===== src/rtl/rgb_rx.sv =====
// Receiver for the single-wire RGB pulse-width protocol: measures each high pulse,
// classifies it as 1/0 (or a glitch) and assembles bytes MSB-first; a long low ends the frame.
module rgb_rx #(
    parameter int CNT_W  = 16,
    parameter int SYNC_N = 2
) (
    input  logic             clk,
    input  logic             reset,
    input  logic             en,
    input  logic             din,
    input  logic [CNT_W-1:0] min_hi,
    input  logic [CNT_W-1:0] hi_thresh,
    input  logic [CNT_W-1:0] gap_len,
    output logic [7:0]       data,
    output logic             data_valid,
    output logic             frame_end,
    output logic             bit_err,
    output logic             busy
);

    typedef enum logic [1:0] {
        IDLE = 2'd0,
        HIGH = 2'd1,
        LOW  = 2'd2
    } state_t;

    localparam logic [CNT_W-1:0] CNT_ONE = {{(CNT_W-1){1'b0}}, 1'b1};

    logic [SYNC_N-1:0] sync_reg;
    logic              s_prev_reg;
    logic              s;
    logic              rise;
    logic              fall;

    state_t            state_reg, state_next;
    logic [CNT_W-1:0]  hcnt_reg, hcnt_next;
    logic [CNT_W-1:0]  lcnt_reg, lcnt_next;
    logic [7:0]        shift_reg, shift_next;
    logic [2:0]        bit_cnt_reg, bit_cnt_next;
    logic [7:0]        data_reg, data_next;
    logic              dv_reg, dv_next;
    logic              fe_reg, fe_next;
    logic              err_reg, err_next;

    logic [CNT_W-1:0]  gap_eff;
    logic [7:0]        shifted;
    logic              bit_val;

    // s_prev keeps tracking the line even when disabled, so re-enabling mid-pulse sees no rise.
    always_ff @(posedge clk or negedge reset) begin
        if (!reset) begin
            sync_reg   <= '0;
            s_prev_reg <= 1'b0;
        end else begin
            sync_reg   <= {sync_reg[SYNC_N-2:0], din};
            s_prev_reg <= sync_reg[SYNC_N-1];
        end
    end

    assign s       = sync_reg[SYNC_N-1];
    assign rise    = s & ~s_prev_reg;
    assign fall    = ~s & s_prev_reg;
    assign gap_eff = (gap_len == '0) ? CNT_ONE : gap_len;

    always_comb begin
        state_next   = state_reg;
        hcnt_next    = hcnt_reg;
        lcnt_next    = lcnt_reg;
        shift_next   = shift_reg;
        bit_cnt_next = bit_cnt_reg;
        data_next    = data_reg;
        dv_next      = 1'b0;
        fe_next      = 1'b0;
        err_next     = 1'b0;
        bit_val      = (hcnt_reg >= hi_thresh);
        shifted      = {shift_reg[6:0], bit_val};

        if (!en) begin
            state_next   = IDLE;
            hcnt_next    = '0;
            lcnt_next    = '0;
            shift_next   = '0;
            bit_cnt_next = '0;
        end else begin
            case (state_reg)
                IDLE: begin
                    if (rise) begin
                        state_next = HIGH;
                        hcnt_next  = CNT_ONE;
                    end
                end
                HIGH: begin
                    if (fall) begin
                        state_next = LOW;
                        lcnt_next  = CNT_ONE;
                        if (hcnt_reg < min_hi) begin
                            err_next     = 1'b1;
                            shift_next   = '0;
                            bit_cnt_next = '0;
                        end else begin
                            shift_next = shifted;
                            if (bit_cnt_reg == 3'd7) begin
                                data_next    = shifted;
                                dv_next      = 1'b1;
                                bit_cnt_next = '0;
                            end else begin
                                bit_cnt_next = bit_cnt_reg + 3'd1;
                            end
                        end
                    end else if (hcnt_reg != '1) begin
                        hcnt_next = hcnt_reg + CNT_ONE;
                    end
                end
                LOW: begin
                    // The latch gap wins over a rise arriving in the same cycle.
                    if (lcnt_reg >= gap_eff) begin
                        state_next   = IDLE;
                        fe_next      = 1'b1;
                        shift_next   = '0;
                        bit_cnt_next = '0;
                    end else if (rise) begin
                        state_next = HIGH;
                        hcnt_next  = CNT_ONE;
                    end else if (lcnt_reg != '1) begin
                        lcnt_next = lcnt_reg + CNT_ONE;
                    end
                end
                default: begin
                    state_next = IDLE;
                end
            endcase
        end
    end

    always_ff @(posedge clk or negedge reset) begin
        if (!reset) begin
            state_reg   <= IDLE;
            hcnt_reg    <= '0;
            lcnt_reg    <= '0;
            shift_reg   <= '0;
            bit_cnt_reg <= '0;
            data_reg    <= '0;
            dv_reg      <= 1'b0;
            fe_reg      <= 1'b0;
            err_reg     <= 1'b0;
        end else begin
            state_reg   <= state_next;
            hcnt_reg    <= hcnt_next;
            lcnt_reg    <= lcnt_next;
            shift_reg   <= shift_next;
            bit_cnt_reg <= bit_cnt_next;
            data_reg    <= data_next;
            dv_reg      <= dv_next;
            fe_reg      <= fe_next;
            err_reg     <= err_next;
        end
    end

    assign data       = data_reg;
    assign data_valid = dv_reg;
    assign frame_end  = fe_reg;
    assign bit_err    = err_reg;
    assign busy       = (state_reg != IDLE);

endmodule

===== config.mk =====
export PLATFORM = asap7
export DESIGN_NAME = rgb_rx
export DESIGN_NICKNAME = d
export VERILOG_FILES = /design/src/rtl/rgb_rx.sv
export SDC_FILE = /design/constraint.sdc
export NUM_CORES = 1
export LEC_CHECK = 0
export BUFFER_PORTS_ARGS = -buffer_cell BUFx2_ASAP7_75t_R
export CORE_AREA = 1 1 11.1 11.3
export CORNER = TC
export CTS_CLUSTER_SIZE = 28
export DETAILED_ROUTE_END_ITERATION = 7
export DIE_AREA = 0 0 12.1 12.3
export GPL_TIMING_DRIVEN = 0
export HOLD_SLACK_MARGIN = 2.0
export PLACE_DENSITY = 0.87
export SETUP_SLACK_MARGIN = 2.0
export SLEW_MARGIN = 40
export SYNTH_ARGS = -nofsm -noshare
export SYNTH_HDL_FRONTEND = slang
export SYNTH_SLANG_ARGS = --single-unit

===== constraint.sdc =====
# times in ps, capacitances in fF
create_clock -name clk -period 720 [get_ports clk]
set_input_delay 0 -clock clk [delete_from_list [all_inputs] [get_ports clk]]
set_output_delay 0 -clock clk [all_outputs]
set_load 0.5 [all_outputs]

* Yosys cells after proc, flatten, opt, wreduce, memory -nomap -nowiden
Index checks and enable logic that the tools add are counted.
** Cells by class
- Add/sub/neg operators :: 3
- Order comparisons :: 3
- Equal/unequal tests :: 14
- Muxes and demuxes :: 41
- Bitwise gates (word level) :: 5
- Reduce and logical (&&, ||, !) cells :: 7
** Operators with widths (count)
- $mux W16 :: 11
- $pmux W16 S3 :: 1
- $add A16 B1 Y16 const B :: 2
- $ge A16 B16 Y1 :: 2
- $ne A16 B16 Y1 const B :: 2
- $pmux W16 S2 :: 1
- $mux W7 :: 4
- $ne A3 B3 Y1 const B :: 7
- $logic_not A16 Y1 :: 1
- $lt A16 B16 Y1 :: 1
- $mux W3 :: 5
- $pmux W7 S2 :: 1
- $mux W1 :: 12
- $reduce_and A5 Y1 :: 2
- $mux W2 :: 4
- $pmux W2 S3 :: 1
- $pmux W3 S2 :: 1
- $ne A4 B1 Y1 const B :: 1
- $reduce_and A4 Y1 :: 1
- $add A3 B1 Y3 const B :: 1
- $eq A3 B3 Y1 const B :: 1
- $ne A3 B1 Y1 const B :: 1
- $not A1 Y1 :: 3
- $reduce_and A3 Y1 :: 1
- 5 further kinds :: 6
** Storage, ports and cells
- Flip-flop bits (word level) :: 58
- Bits of input ports :: 52
- Output and inout port bits :: 12
- Word-level logic and storage cells :: 84

* Logic depth before layout (Yosys ltp)
Gate-level depths: netlist (run 1).
- Depth in word-level cells :: 6
- Mapped depth :: 9
- Gate-level depth less buffers :: 7

* Least setup slack after synthesis (run 1)
OpenSTA, ideal clock, no wires.
- Path kind :: register -> register
- From :: register hcnt_reg[2]
- To :: register hcnt_reg[11]
- Library setup time :: 28.5 ps
- Data arrival time :: 385.4 ps
- Data required time :: 691.5 ps
- Path slack :: 306.2 ps
- Cell stages (with the launch flop) :: 10
- Path buffers :: 2
- Period minus slack after synthesis :: 413.8 ps
- Cell sequence :: DFFASRHQNx1 -> BUFx4f -> OR4x1 -> OR5x1 -> OR5x1 -> OR4x1 -> AND2x4 -> BUFx6f -> OA211x2 -> OAI22x1
** On the way
- Longest elaborated chain between the ends :: 5
- Elaborated cells between the ends (all ways) :: 8
- Classes of those cells :: add/sub: 1; eq/ne: 2; mux: 4; reduce/logical: 1
** Ends and longest elaborated chain
- start: declaration :: RTL line 36 : logic [CNT_W-1:0] hcnt_reg, hcnt_next;
- start signal: assignment :: RTL line 148 : hcnt_reg <= hcnt_next;
- $add A16 B1 Y16 :: RTL line 111 : hcnt_next = hcnt_reg + CNT_ONE;
- $mux W16 :: RTL line 110 : end else if (hcnt_reg != '1) begin
- $mux W16 :: RTL line 93 : if (fall) begin
- $pmux W16 S3 :: RTL line 85 : case (state_reg)
- $mux W16 :: RTL line 78 : if (!en) begin
Parallel ways exist; a longest one is shown, timed or not. The select of a mux whose other input is x is not followed.
A chain may end at the register's enable or synchronous reset.

* Worst setup path in the final report (run 1)
Ends and elaborated chain as after synthesis.

==> results of run 1 <==
## power breakdown
part | switching (mW) | internal [mW]
combinational | 0.0190 | 0.0172
sequential | 0.00137 | 0.0585
clock | 0.0419 | 0.0180
## final timing paths
kind                       cells after the start  slack [ps]                       end
setup reg to reg                               9         278  hcnt_reg[11]$_DFFE_PN0P_
max in group asynchronous                      9         598       data[7]$_DFFE_PN0P_
min in group asynchronous                      7          21   hcnt_reg[4]$_DFFE_PN0P_
hold reg to reg                                1          45     sync_reg[1]$_DFF_PN0_
setup / recovery                               9         278  hcnt_reg[11]$_DFFE_PN0P_
hold / removal                                 5           9  shift_reg[0]$_DFFE_PN0P_
## layout by cell type, fill, tap and decap left out, types with 7 or more instances in the layout
cell type	n
AND3x1	20
OA211x2	24
AOI21x1	7
NAND2x1	20
AO221x1	7
OR5x1	9
AO21x1	12
TIEHIx1	58
OAI21x1	10
AND2x2	24
OR4x1	13
INVx1	58
DFFASRHQNx1	58
XNOR2x2	12
AND4x1	15
NOR2x1	24
OR3x1	29
OA22x2	9
OAI22x1	23
OA21x2	7
OR2x2	18
MAJx2	9
BUFx2	108
## cell type report
| class | instances | area share |
|---|---|---|
| Clock buffer | 9 | 0.008621 |
| Buffer | 23 | 0.02452 |
| Multi-Input combinational cell | 326 | 0.4872 |
| Timing Repair Buffer | 85 | 0.08716 |
| Inverter | 58 | 0.03333 |
| Sequential cell | 58 | 0.2889 |
| Clock inverter | 7 | 0.008621 |
| Tie cell | 58 | 0.03333 |
| Tap cell | 74 | 0.02835 |
## cell families (layout without fill, tap and decap cells)
group           after synthesis  count (layout)  synth area share
flops                        58              58            0.3462
other cells                   1              58         0.0006887
compound gates              123             123            0.2617
buf+inv                      81             182           0.06933
fa+ha+maj                     9               9           0.01860
simple gates                179             179            0.2656
xor+xnor                     15              15           0.03788
## worst register-to-register path, stage by stage (launching register included)
cell	delay [ps]
DFFASRHQNx1	66
BUFx4f	30
OR4x1	52
OR5x1	65
OR5x1	61
OR4x1	47
AND2x4	29
BUFx6f	22
OA211x2	38
OAI22x1	13
## through the flow
stage	utilization	hold WS [ps]	instance area, µm²	setup slack, ps
after floorplan	-	-21.16	66.00	306.2
after global placement	0.7244	5.509	72.68	287.5
after detailed placement	0.7245	5.645	72.70	283.6
after CTS	0.7463	2.555	74.88	278.7
after global routing	0.7585	6.506	76.11	266.0
final	0.7585	8.899	76.11	278.2
## synth_stat cells (3+ instances only)
master | number | area, µm²
AND2x2 | 24 | 2.100
AND3x1 | 20 | 1.750
AND4x1 | 15 | 1.531
AO21x1 | 12 | 1.050
AO221x1 | 7 | 1.021
AO222x2 | 3 | 0.5249
AO31x2 | 4 | 0.9331
AO32x1 | 3 | 0.3499
AOI211x1 | 4 | 0.6998
AOI21x1 | 7 | 0.8165
BUFx2 | 18 | 1.312
DFFASRHQNx1 | 58 | 21.99
INVx1 | 58 | 2.537
MAJx2 | 9 | 1.181
NAND2x1 | 20 | 1.750
NOR2x1 | 24 | 2.100
NOR3x1 | 3 | 0.4811
OA211x2 | 24 | 2.799
OA21x2 | 7 | 0.7144
OA22x2 | 9 | 1.312
OA31x2 | 3 | 0.6561
OAI21x1 | 10 | 1.166
OAI22x1 | 23 | 3.353
OR2x2 | 18 | 1.575
OR3x1 | 29 | 2.537
OR4x1 | 13 | 1.327
OR5x1 | 9 | 1.050
XNOR2x2 | 12 | 1.925
XOR2x2 | 3 | 0.4811
## layer usage
metal,track usage,part of all wire
M7,0,0
M6,0,0
M2,0.2420,0.32
M3,0.2247,0.51
M5,0.03214,0.037
M4,0.02287,0.12
## what timing repair did
| action | 4_1_cts | 5_1_grt |
|---|---|---|
| resized for setup | 0 | 0 |
| setup endpoints to repair | 0 | 0 |
| hold endpoints to repair | 66 | 40 |
| hold buffers | 12 | 9 |
==> results.json, run 1 <==
{
  "path_cells": "BUFx4f -> OR4x1 -> OR5x1 -> OR5x1 -> OR4x1 -> AND2x4 -> BUFx6f -> OA211x2 -> OAI22x1",
  "postCtsSetupBuffers": 0,
  "ys_async_sr_fraction": 1.000,
  "routed-wl-m4_um": 160,
  "critPathSlowestCell": "DFFASRHQNx1",
  "cts_tree": "built",
  "tns_ps": 0,
  "io-pin-count": 64,
  "drt_iter0_drc": 173,
  "m3_wirelength_um": 666,
  "drc_errors": 0,
  "layout.area.seq_um2": 21.99,
  "crit_fanout": 10,
  "crit_start": "hcnt_reg[2]$_DFFE_PN0P_",
  "multi_input_area_um2": 37.08,
  "drv_cap": 0,
  "rows": 37,
  "synth-main-ff-cell": "DFFASRHQNx1",
  "initial_utilization": 0.6329,
  "place_hpwl_um": 972.9,
  "root_buffer": "BUFx2",
  "synth_seq_area_share": 0.3462,
  "outcome": "finished clean",
  "finalNonFillerCells": 698,
  "chipHeight_um": 12.30,
  "powerDensity_nw_per_um2": 2050,
  "slew-limit-headroom": 0.6616,
  "place_congestion": 0.5589,
  "grt_max_degree": 59,
  "grt_pass1_vias": 4841,
  "critPathArrivalTime_ps": 485,
  "via_per_inst": 7.365,
  "holdCritStartpoint": "hi_thresh[6]",
  "ys_seq_elements": 58,
  "finalNetCount": 671,
  "wl_m2_um": 421,
  "postSynthCellCount": 466,
  "die_w_um": 12.10,
  "layout-drive-gt1-share": 0.3942,
  "grt_pass1_wl_um": 2150,
  "setup_viol": 0,
  "critPathMaxStageDelay_ps": 66,
  "ant_nets": 0,
  "totalPowerFinal_mw": 0.1560,
  "die_area_um2": 148.8,
  "finalHoldViolations": 0,
  "dp_cells": 659,
  "synth_area_um2": 63.51,
  "fmax_mhz": 2264,
  "skew_ps": 5.986,
  "period_needed_ps": 441.8,
  "cp.required_ps": 763,
  "grt.total_usage": 0.1071,
  "synth_cell_type_count": 40,
  "fill_cells": 500,
  "crit_path_start_kind": "register",
  "syn_area_per_cell_um2": 0.1363,
  "path_class": "register to register",
  "wl_um": 1298,
  "clockBufferDepth": 2,
  "cts.sinks": 58,
  "rsz0062_at_grt": "no",
  "first_pass_iters": 4,
  "grt-ovfl-total": 0,
  "cts_buffers": 9,
  "cp-end-kind": "register",
  "hold_path_class": "primary input to register",
  "cts-htree-levels": 3,
  "tightest_slew_ps": 108.3,
  "diodes": 0,
  "portBuffers": 62,
  "syn_to_final_growth_pct": 19.84,
  "core_um2": 100.3,
  "yosysWarnings": 1,
  "p_leak_nw": 58.96,
  "min_period_over_period": 0.6136,
  "ir_worst_vdd_v": 0.001093,
  "vias": 5141,
  "clkSlewWorstSetupHoldPaths_ps": 36,
  "clock_latency_ps": 64,
  "critPathBufInv": 2,
  "wl_per_cell_um": 1.860,
  "critPathTopFamily": "simple AND/OR/NAND/NOR gates",
  "worstReg2RegStart": "hcnt_reg[2]$_DFFE_PN0P_",
  "slew_violations": 0
}
(Power assumes the default switching activity.)
==> run 2, diff against run 1 <==
--- a/config.mk
+++ b/config.mk
@@ -6,14 +6,14 @@
 export NUM_CORES = 1
 export LEC_CHECK = 0
 export BUFFER_PORTS_ARGS = -buffer_cell BUFx2_ASAP7_75t_R
-export CORE_AREA = 1 1 11.1 11.3
+export CORE_AREA = 1 1 11.5 11.7
 export CORNER = TC
 export CTS_CLUSTER_SIZE = 28
 export DETAILED_ROUTE_END_ITERATION = 7
-export DIE_AREA = 0 0 12.1 12.3
+export DIE_AREA = 0 0 12.5 12.7
 export GPL_TIMING_DRIVEN = 0
 export HOLD_SLACK_MARGIN = 2.0
-export PLACE_DENSITY = 0.87
+export PLACE_DENSITY = 0.82
 export SETUP_SLACK_MARGIN = 2.0
 export SLEW_MARGIN = 40
 export SYNTH_ARGS = -nofsm -noshare
==> constraint.sdc (replaced) <==
# times in ps, capacitances in fF
create_clock -name clk -period 460 [get_ports clk]
set_input_delay 0 -clock clk [delete_from_list [all_inputs] [get_ports clk]]
set_output_delay 0 -clock clk [all_outputs]
set_load 0.5 [all_outputs]
==> run 2 against run 1 <==
Fmax fell by 0.19%. Clock power rose by 75%. Clock skew rose by 1.5 ps. Worst hold slack got worse by 3.3 ps. Non-clock buffer count fell by 8. Core utilization fell by 6.7 points. Largest cell class unchanged.
==> results.json, run 2 (synthesis results as in run 1) <==
{
  "outcome": "finished clean",
  "period_needed_ps": 442.6,
  "clkSlewWorstSetupHoldPaths_ps": 29,
  "drc_errors": 0,
  "worstReg2RegEnd": "hcnt_reg[11]$_DFFE_PN0P_",
  "grt_max_degree": 59,
  "root_buffer": "BUFx2",
  "ant_nets": 0,
  "clock_latency_ps": 64,
  "place_area_um2": 72.81,
  "reg2reg_slack_ps": 17,
  "rsz0062_at_grt": "no",
  "min_period_over_period": 0.9622,
  "slew-limit-headroom": 0.6710,
  "finalNonFillerCells": 694,
  "drv_cap": 0,
  "cp-end-kind": "register",
  "cts_tree": "built",
  "place_congestion": 0.5360,
  "holdCritStartpoint": "hi_thresh[7]",
  "wl_per_cell_um": 1.859,
  "first_pass_iters": 4,
  "crit_fanout": 10,
  "finalNetCount": 663,
  "fill_cells": 587,
  "die_w_um": 12.50,
  "powerDensity_nw_per_um2": 3356,
  "hold_path_class": "primary input to register",
  "fmax_mhz": 2259,
  "grt_pass1_vias": 4767,
  "tns_ps": 0,
  "portBuffers": 62,
  "slew_violations": 0,
  "finalHoldViolations": 0,
  "die_area_um2": 158.8,
  "syn_to_final_growth_pct": 19.49,
  "place_hpwl_um": 977.1,
  "io-pin-count": 64,
  "worstReg2RegStart": "hcnt_reg[0]$_DFFE_PN0P_",
  "grt_pass1_wl_um": 2089,
  "core_um2": 109.7,
  "diodes": 0,
  "crit_start": "hcnt_reg[0]$_DFFE_PN0P_",
  "chipHeight_um": 12.70,
  "via_per_inst": 7.261,
  "clockBufferDepth": 2,
  "critPathArrivalTime_ps": 485,
  "layout-drive-gt1-share": 0.3864,
  "ir_worst_vdd_v": 0.001862,
  "rr_worst_depth": 8,
  "postCtsSetupBuffers": 0,
  "setup_viol": 0,
  "design_area_um2": 75.89,
  "vias": 5039,
  "cts.sinks": 58,
  "final_cell_mix": "101 x BUFx2, 58 x INVx1, 58 x DFFASRHQNx1, 58 x TIEHIx1, 29 x OR3x1",
  "p_leak_nw": 58.65,
  "cts-htree-levels": 3,
  "initial_utilization": 0.5787,
  "tightest_slew_ps": 105.3,
  "grt-ovfl-total": 0,
  "final_util": 0.6915,
  "layout_commonest_cell": "BUFx2",
  "critPathCapture": "hcnt_reg[11]$_DFFE_PN0P_",
  "rows": 39,
  "grt.total_usage": 0.09958,
  "skew_ps": 7.493,
  "drt_iter0_drc": 178,
  "path_cells": "OR4x1 -> OR5x1 -> OR5x1 -> OR4x1 -> AND2x4 -> BUFx6f -> OA211x2 -> OAI22x1",
  "cts_buffers": 9,
  "dp_cells": 663,
  "critPathSlowestCell": "DFFASRHQNx1",
  "path_class": "register to register",
  "cp.required_ps": 502,
  "crit_path_start_kind": "register",
  "critPathMaxStageDelay_ps": 87,
  "wl_um": 1290
}
[run 2: area by class of cell]
cell class	count	area, µm²	area share
clock buffers	13	1.283	0.01691
clock inverters	3	0.2479	0.003266
flip-flops and latches	58	21.99	0.2897
tie cells	58	2.537	0.03343
plain buffers	23	1.866	0.02459
repair buffers	77	6.080	0.08012
inverters	58	2.537	0.03343
multi-input cells	326	37.08	0.4886
well taps	78	2.274	0.02997
[run 2: where the power goes]
group	internal [mW]	leakage (nW)	switching, mW
logic	0.0262	48.0	0.0295
clock network	0.0480	1.75	0.0570
registers	0.0917	8.88	0.00219
total	0.166	58.6	0.0887
[run 2: worst max-delay path, delay by kind of cell, from the launching register on]
family                 cells  cell delay, ps
AO/OA/AOI/OAI              2              52
buffers and inverters      1              22
flip-flops                 1              87
AND/OR/NAND/NOR            5             259
[run 2: worst min-delay path by stage]
stage / to / slack [ps] / depth (start not counted)
after floorplan: bit_cnt_reg[0]$_DFFE_PN0P_ / -21 / 0
after global placement: sync_reg[0]$_DFF_PN0_ / 5 / 1
after detailed placement: sync_reg[0]$_DFF_PN0_ / 6 / 1
after CTS: state_reg[0]$_DFFE_PN0P_ / 2 / 4
after global routing: data[7]$_DFFE_PN0P_ / 5 / 6
final: data[0]$_DFFE_PN0P_ / 6 / 5
[run 2: per-stage QoR]
| step | setup WS, ps | hold WS (ps) | power [mW] |
|---|---|---|---|
| global route | 7.557 | 4.665 | 0.2635 |
| global placement | 27.25 | 5.436 | 0.1481 |
| detailed placement | 22.70 | 5.856 | 0.1490 |
| finish | 17.38 | 5.559 | 0.2547 |
| floorplan | 46.17 | -21.16 | 0.1320 |
| CTS | 20.34 | 2.004 | 0.2537 |
[run 2: layer usage]
layer	track usage	vias to the layer above	routed length, µm
M1	-	1931	-
M2	0.2254	2726	441
M3	0.2060	325	659
M4	0.02488	57	144
M5	0.03040	0	45
M6	0	0	0
M7	0	-	0
[run 2: timing repair]
action                    CTS  global route
resized for setup           0             0
hold endpoints to repair   63            39
hold buffers                9             4
==> run 3, diff against run 2 <==
--- a/config.mk
+++ b/config.mk
@@ -5,14 +5,14 @@
 export SDC_FILE = /design/constraint.sdc
 export NUM_CORES = 1
 export LEC_CHECK = 0
-export BUFFER_PORTS_ARGS = -buffer_cell BUFx2_ASAP7_75t_R
+export BUFFER_PORTS_ARGS = -buffer_cell BUFx4_ASAP7_75t_R
 export CORE_AREA = 1 1 11.5 11.7
 export CORNER = TC
 export CTS_CLUSTER_SIZE = 28
 export DETAILED_ROUTE_END_ITERATION = 7
 export DIE_AREA = 0 0 12.5 12.7
 export GPL_TIMING_DRIVEN = 0
-export HOLD_SLACK_MARGIN = 2.0
+export HOLD_SLACK_MARGIN = 15.0
 export PLACE_DENSITY = 0.82
 export SETUP_SLACK_MARGIN = 2.0
 export SLEW_MARGIN = 40
==> run 3 against run 2 <==
Combinational power is 9.0% higher. Worst hold slack better by 15 ps. Final cell count is 0.86% higher. Via count is 0.32% higher. Fmax is 0.60% higher. Core utilization is 1.9 points higher. Cell area is 2.8% higher. Sequential power hardly changed. First-iteration DRC count is 24% lower. Largest cell class unchanged. Highest routed layer unchanged.
==> results.json, run 3 (synthesis results as in run 1) <==
{
  "outcome": "finished clean",
  "cts_tree": "built",
  "critPathArrivalTime_ps": 482,
  "clkSlewWorstSetupHoldPaths_ps": 33,
  "hold_path_class": "primary input to register",
  "drv_cap": 0,
  "fill_cells": 584,
  "vias": 5055,
  "die_area_um2": 158.8,
  "place_hpwl_um": 985.2,
  "critPathSlowestCell": "DFFASRHQNx1",
  "switchingPower_mw": 0.09363,
  "place_congestion": 0.5256,
  "syn_to_final_growth_pct": 22.84,
  "grt_pass1_vias": 4752,
  "p_leak_nw": 62.79,
  "powerDensity_nw_per_um2": 3321,
  "core_um2": 109.7,
  "root_buffer": "BUFx2",
  "rsz0062_at_grt": "no",
  "die_w_um": 12.50,
  "place_area_um2": 74.61,
  "io-pin-count": 64,
  "dp_slack_ps": 24.81,
  "initial_utilization": 0.5787,
  "routed-wl-m4_um": 150,
  "cts_resized": 0,
  "grt.total_usage": 0.1027,
  "power_frac_seq": 0.362,
  "cts-htree-levels": 3,
  "critPathMaxStageDelay_ps": 89,
  "ir_worst_vdd_v": 0.001888,
  "tns_ps": 0,
  "postCtsSetupBuffers": 0,
  "skew_ps": 6.356,
  "clockBufferDepth": 2,
  "clkPwrFrac": 0.404,
  "first_pass_iters": 4,
  "p_int_mw": 0.1654,
  "combPwrFrac": 0.234,
  "fmax_mhz": 2273,
  "tightest_slew_ps": 109.2,
  "min_period_over_period": 0.9565,
  "diodes": 0,
  "cts_buffers": 9,
  "wl_m2_um": 453,
  "clock_latency_ps": 64,
  "layout-drive-gt1-share": 0.3923,
  "via_per_inst": 7.221,
  "wl_per_cell_um": 1.877,
  "critPathTopFamily": "simple AND/OR/NAND/NOR gates",
  "chipHeight_um": 12.70,
  "totalPowerFinal_mw": 0.2591,
  "cp.required_ps": 502,
  "setup_slack_ps": 20.02,
  "portBuffers": 62,
  "drc_errors": 0,
  "layout_commonest_cell": "BUFx4",
  "m3_wirelength_um": 664,
  "slew-limit-headroom": 0.6587,
  "crit_fanout": 10,
  "sw_frac_of_total": 0.3614,
  "grt_pass1_wl_um": 2154,
  "drt_iter0_drc": 136,
  "wl_um": 1314,
  "hold_ws_ps": 20.74,
  "cp-end-kind": "register",
  "grt_max_degree": 59,
  "finalHoldViolations": 0,
  "grt-ovfl-total": 0,
  "path_cells": "OR4x1 -> OR5x1 -> OR5x1 -> OR4x1 -> AND2x4 -> BUFx6f -> OA211x2 -> OAI22x1",
  "rows": 39,
  "critPathBufInv": 1,
  "setup_viol": 0,
  "ant_nets": 0,
  "slew_violations": 0,
  "cts.sinks": 58,
  "period_needed_ps": 440.0,
  "design_area_um2": 78.02,
  "final_cell_mix": "62 x BUFx4, 58 x INVx1, 58 x DFFASRHQNx1, 58 x TIEHIx1, 45 x BUFx2",
  "crit_path_start_kind": "register",
  "path_class": "register to register",
  "finalNetCount": 669
}
[run 3: layout make-up]
type,count,area (µm²),share of cell area
buffer,23,1.866,0.02392
clock buffer,11,1.064,0.01364
clock inverter,5,0.4228,0.005420
inverter,58,2.537,0.03252
multi-input combinational,326,37.08,0.4752
sequential,58,21.99,0.2818
tap,78,2.274,0.02915
tie,58,2.537,0.03252
timing repair buffer,83,8.252,0.1058
[run 3: metrics by stage]
step,util,std cells
floorplan,-,523
global placement,0.6798,663
detailed placement,0.6798,663
CTS,0.7027,693
global route,0.7109,700
finish,0.7109,700
[run 3: layer usage]
layer	up-vias	track usage	share of wire
M5	0	0.02962	0.035
M7	-	0	0
M2	2730	0.2394	0.34
M6	0	0	0
M1	1943	-	-
M4	49	0.02822	0.11
M3	333	0.2062	0.51
[run 3: path summary, 6_finish.rpt]
kind / start / to / slack [ps] / cells past startpoint
setup / recovery: hcnt_reg[0]$_DFFE_PN0P_ / hcnt_reg[11]$_DFFE_PN0P_ / 20 / 8
hold / removal: hi_thresh[7] / data[0]$_DFFE_PN0P_ / 21 / 6
setup reg to reg: hcnt_reg[0]$_DFFE_PN0P_ / hcnt_reg[11]$_DFFE_PN0P_ / 20 / 8
hold reg to reg: sync_reg[0]$_DFF_PN0_ / sync_reg[1]$_DFF_PN0_ / 46 / 1
max in group asynchronous: reset / hcnt_reg[0]$_DFFE_PN0P_ / 354 / 9
min in group asynchronous: reset / lcnt_reg[1]$_DFFE_PN0P_ / 24 / 7
[run 3: power by group through the flow]
stage | sequential (mW) | clock, mW | combinational (mW)
detailed placement | 0.0971 | 0 | 0.0562
CTS | 0.0938 | 0.105 | 0.0582
global placement | 0.0971 | 0 | 0.0555
floorplan | 0.0967 | 0 | 0.0352
global route | 0.0938 | 0.111 | 0.0635
finish | 0.0938 | 0.105 | 0.0607
[run 3: repair_timing]
| action | 4_1_cts | 5_1_grt |
|---|---|---|
| hold buffers | 14 | 5 |
| hold endpoints to repair | 70 | 35 |
| endpoints found under the setup margin | 0 | 0 |
[run 3: tightest hold or removal path, stage by stage]
cell	delay [ps]
BUFx4	20
OA22x2	17
AO21x1	18
AO21x1	18
BUFx2	20
OAI21x1	10
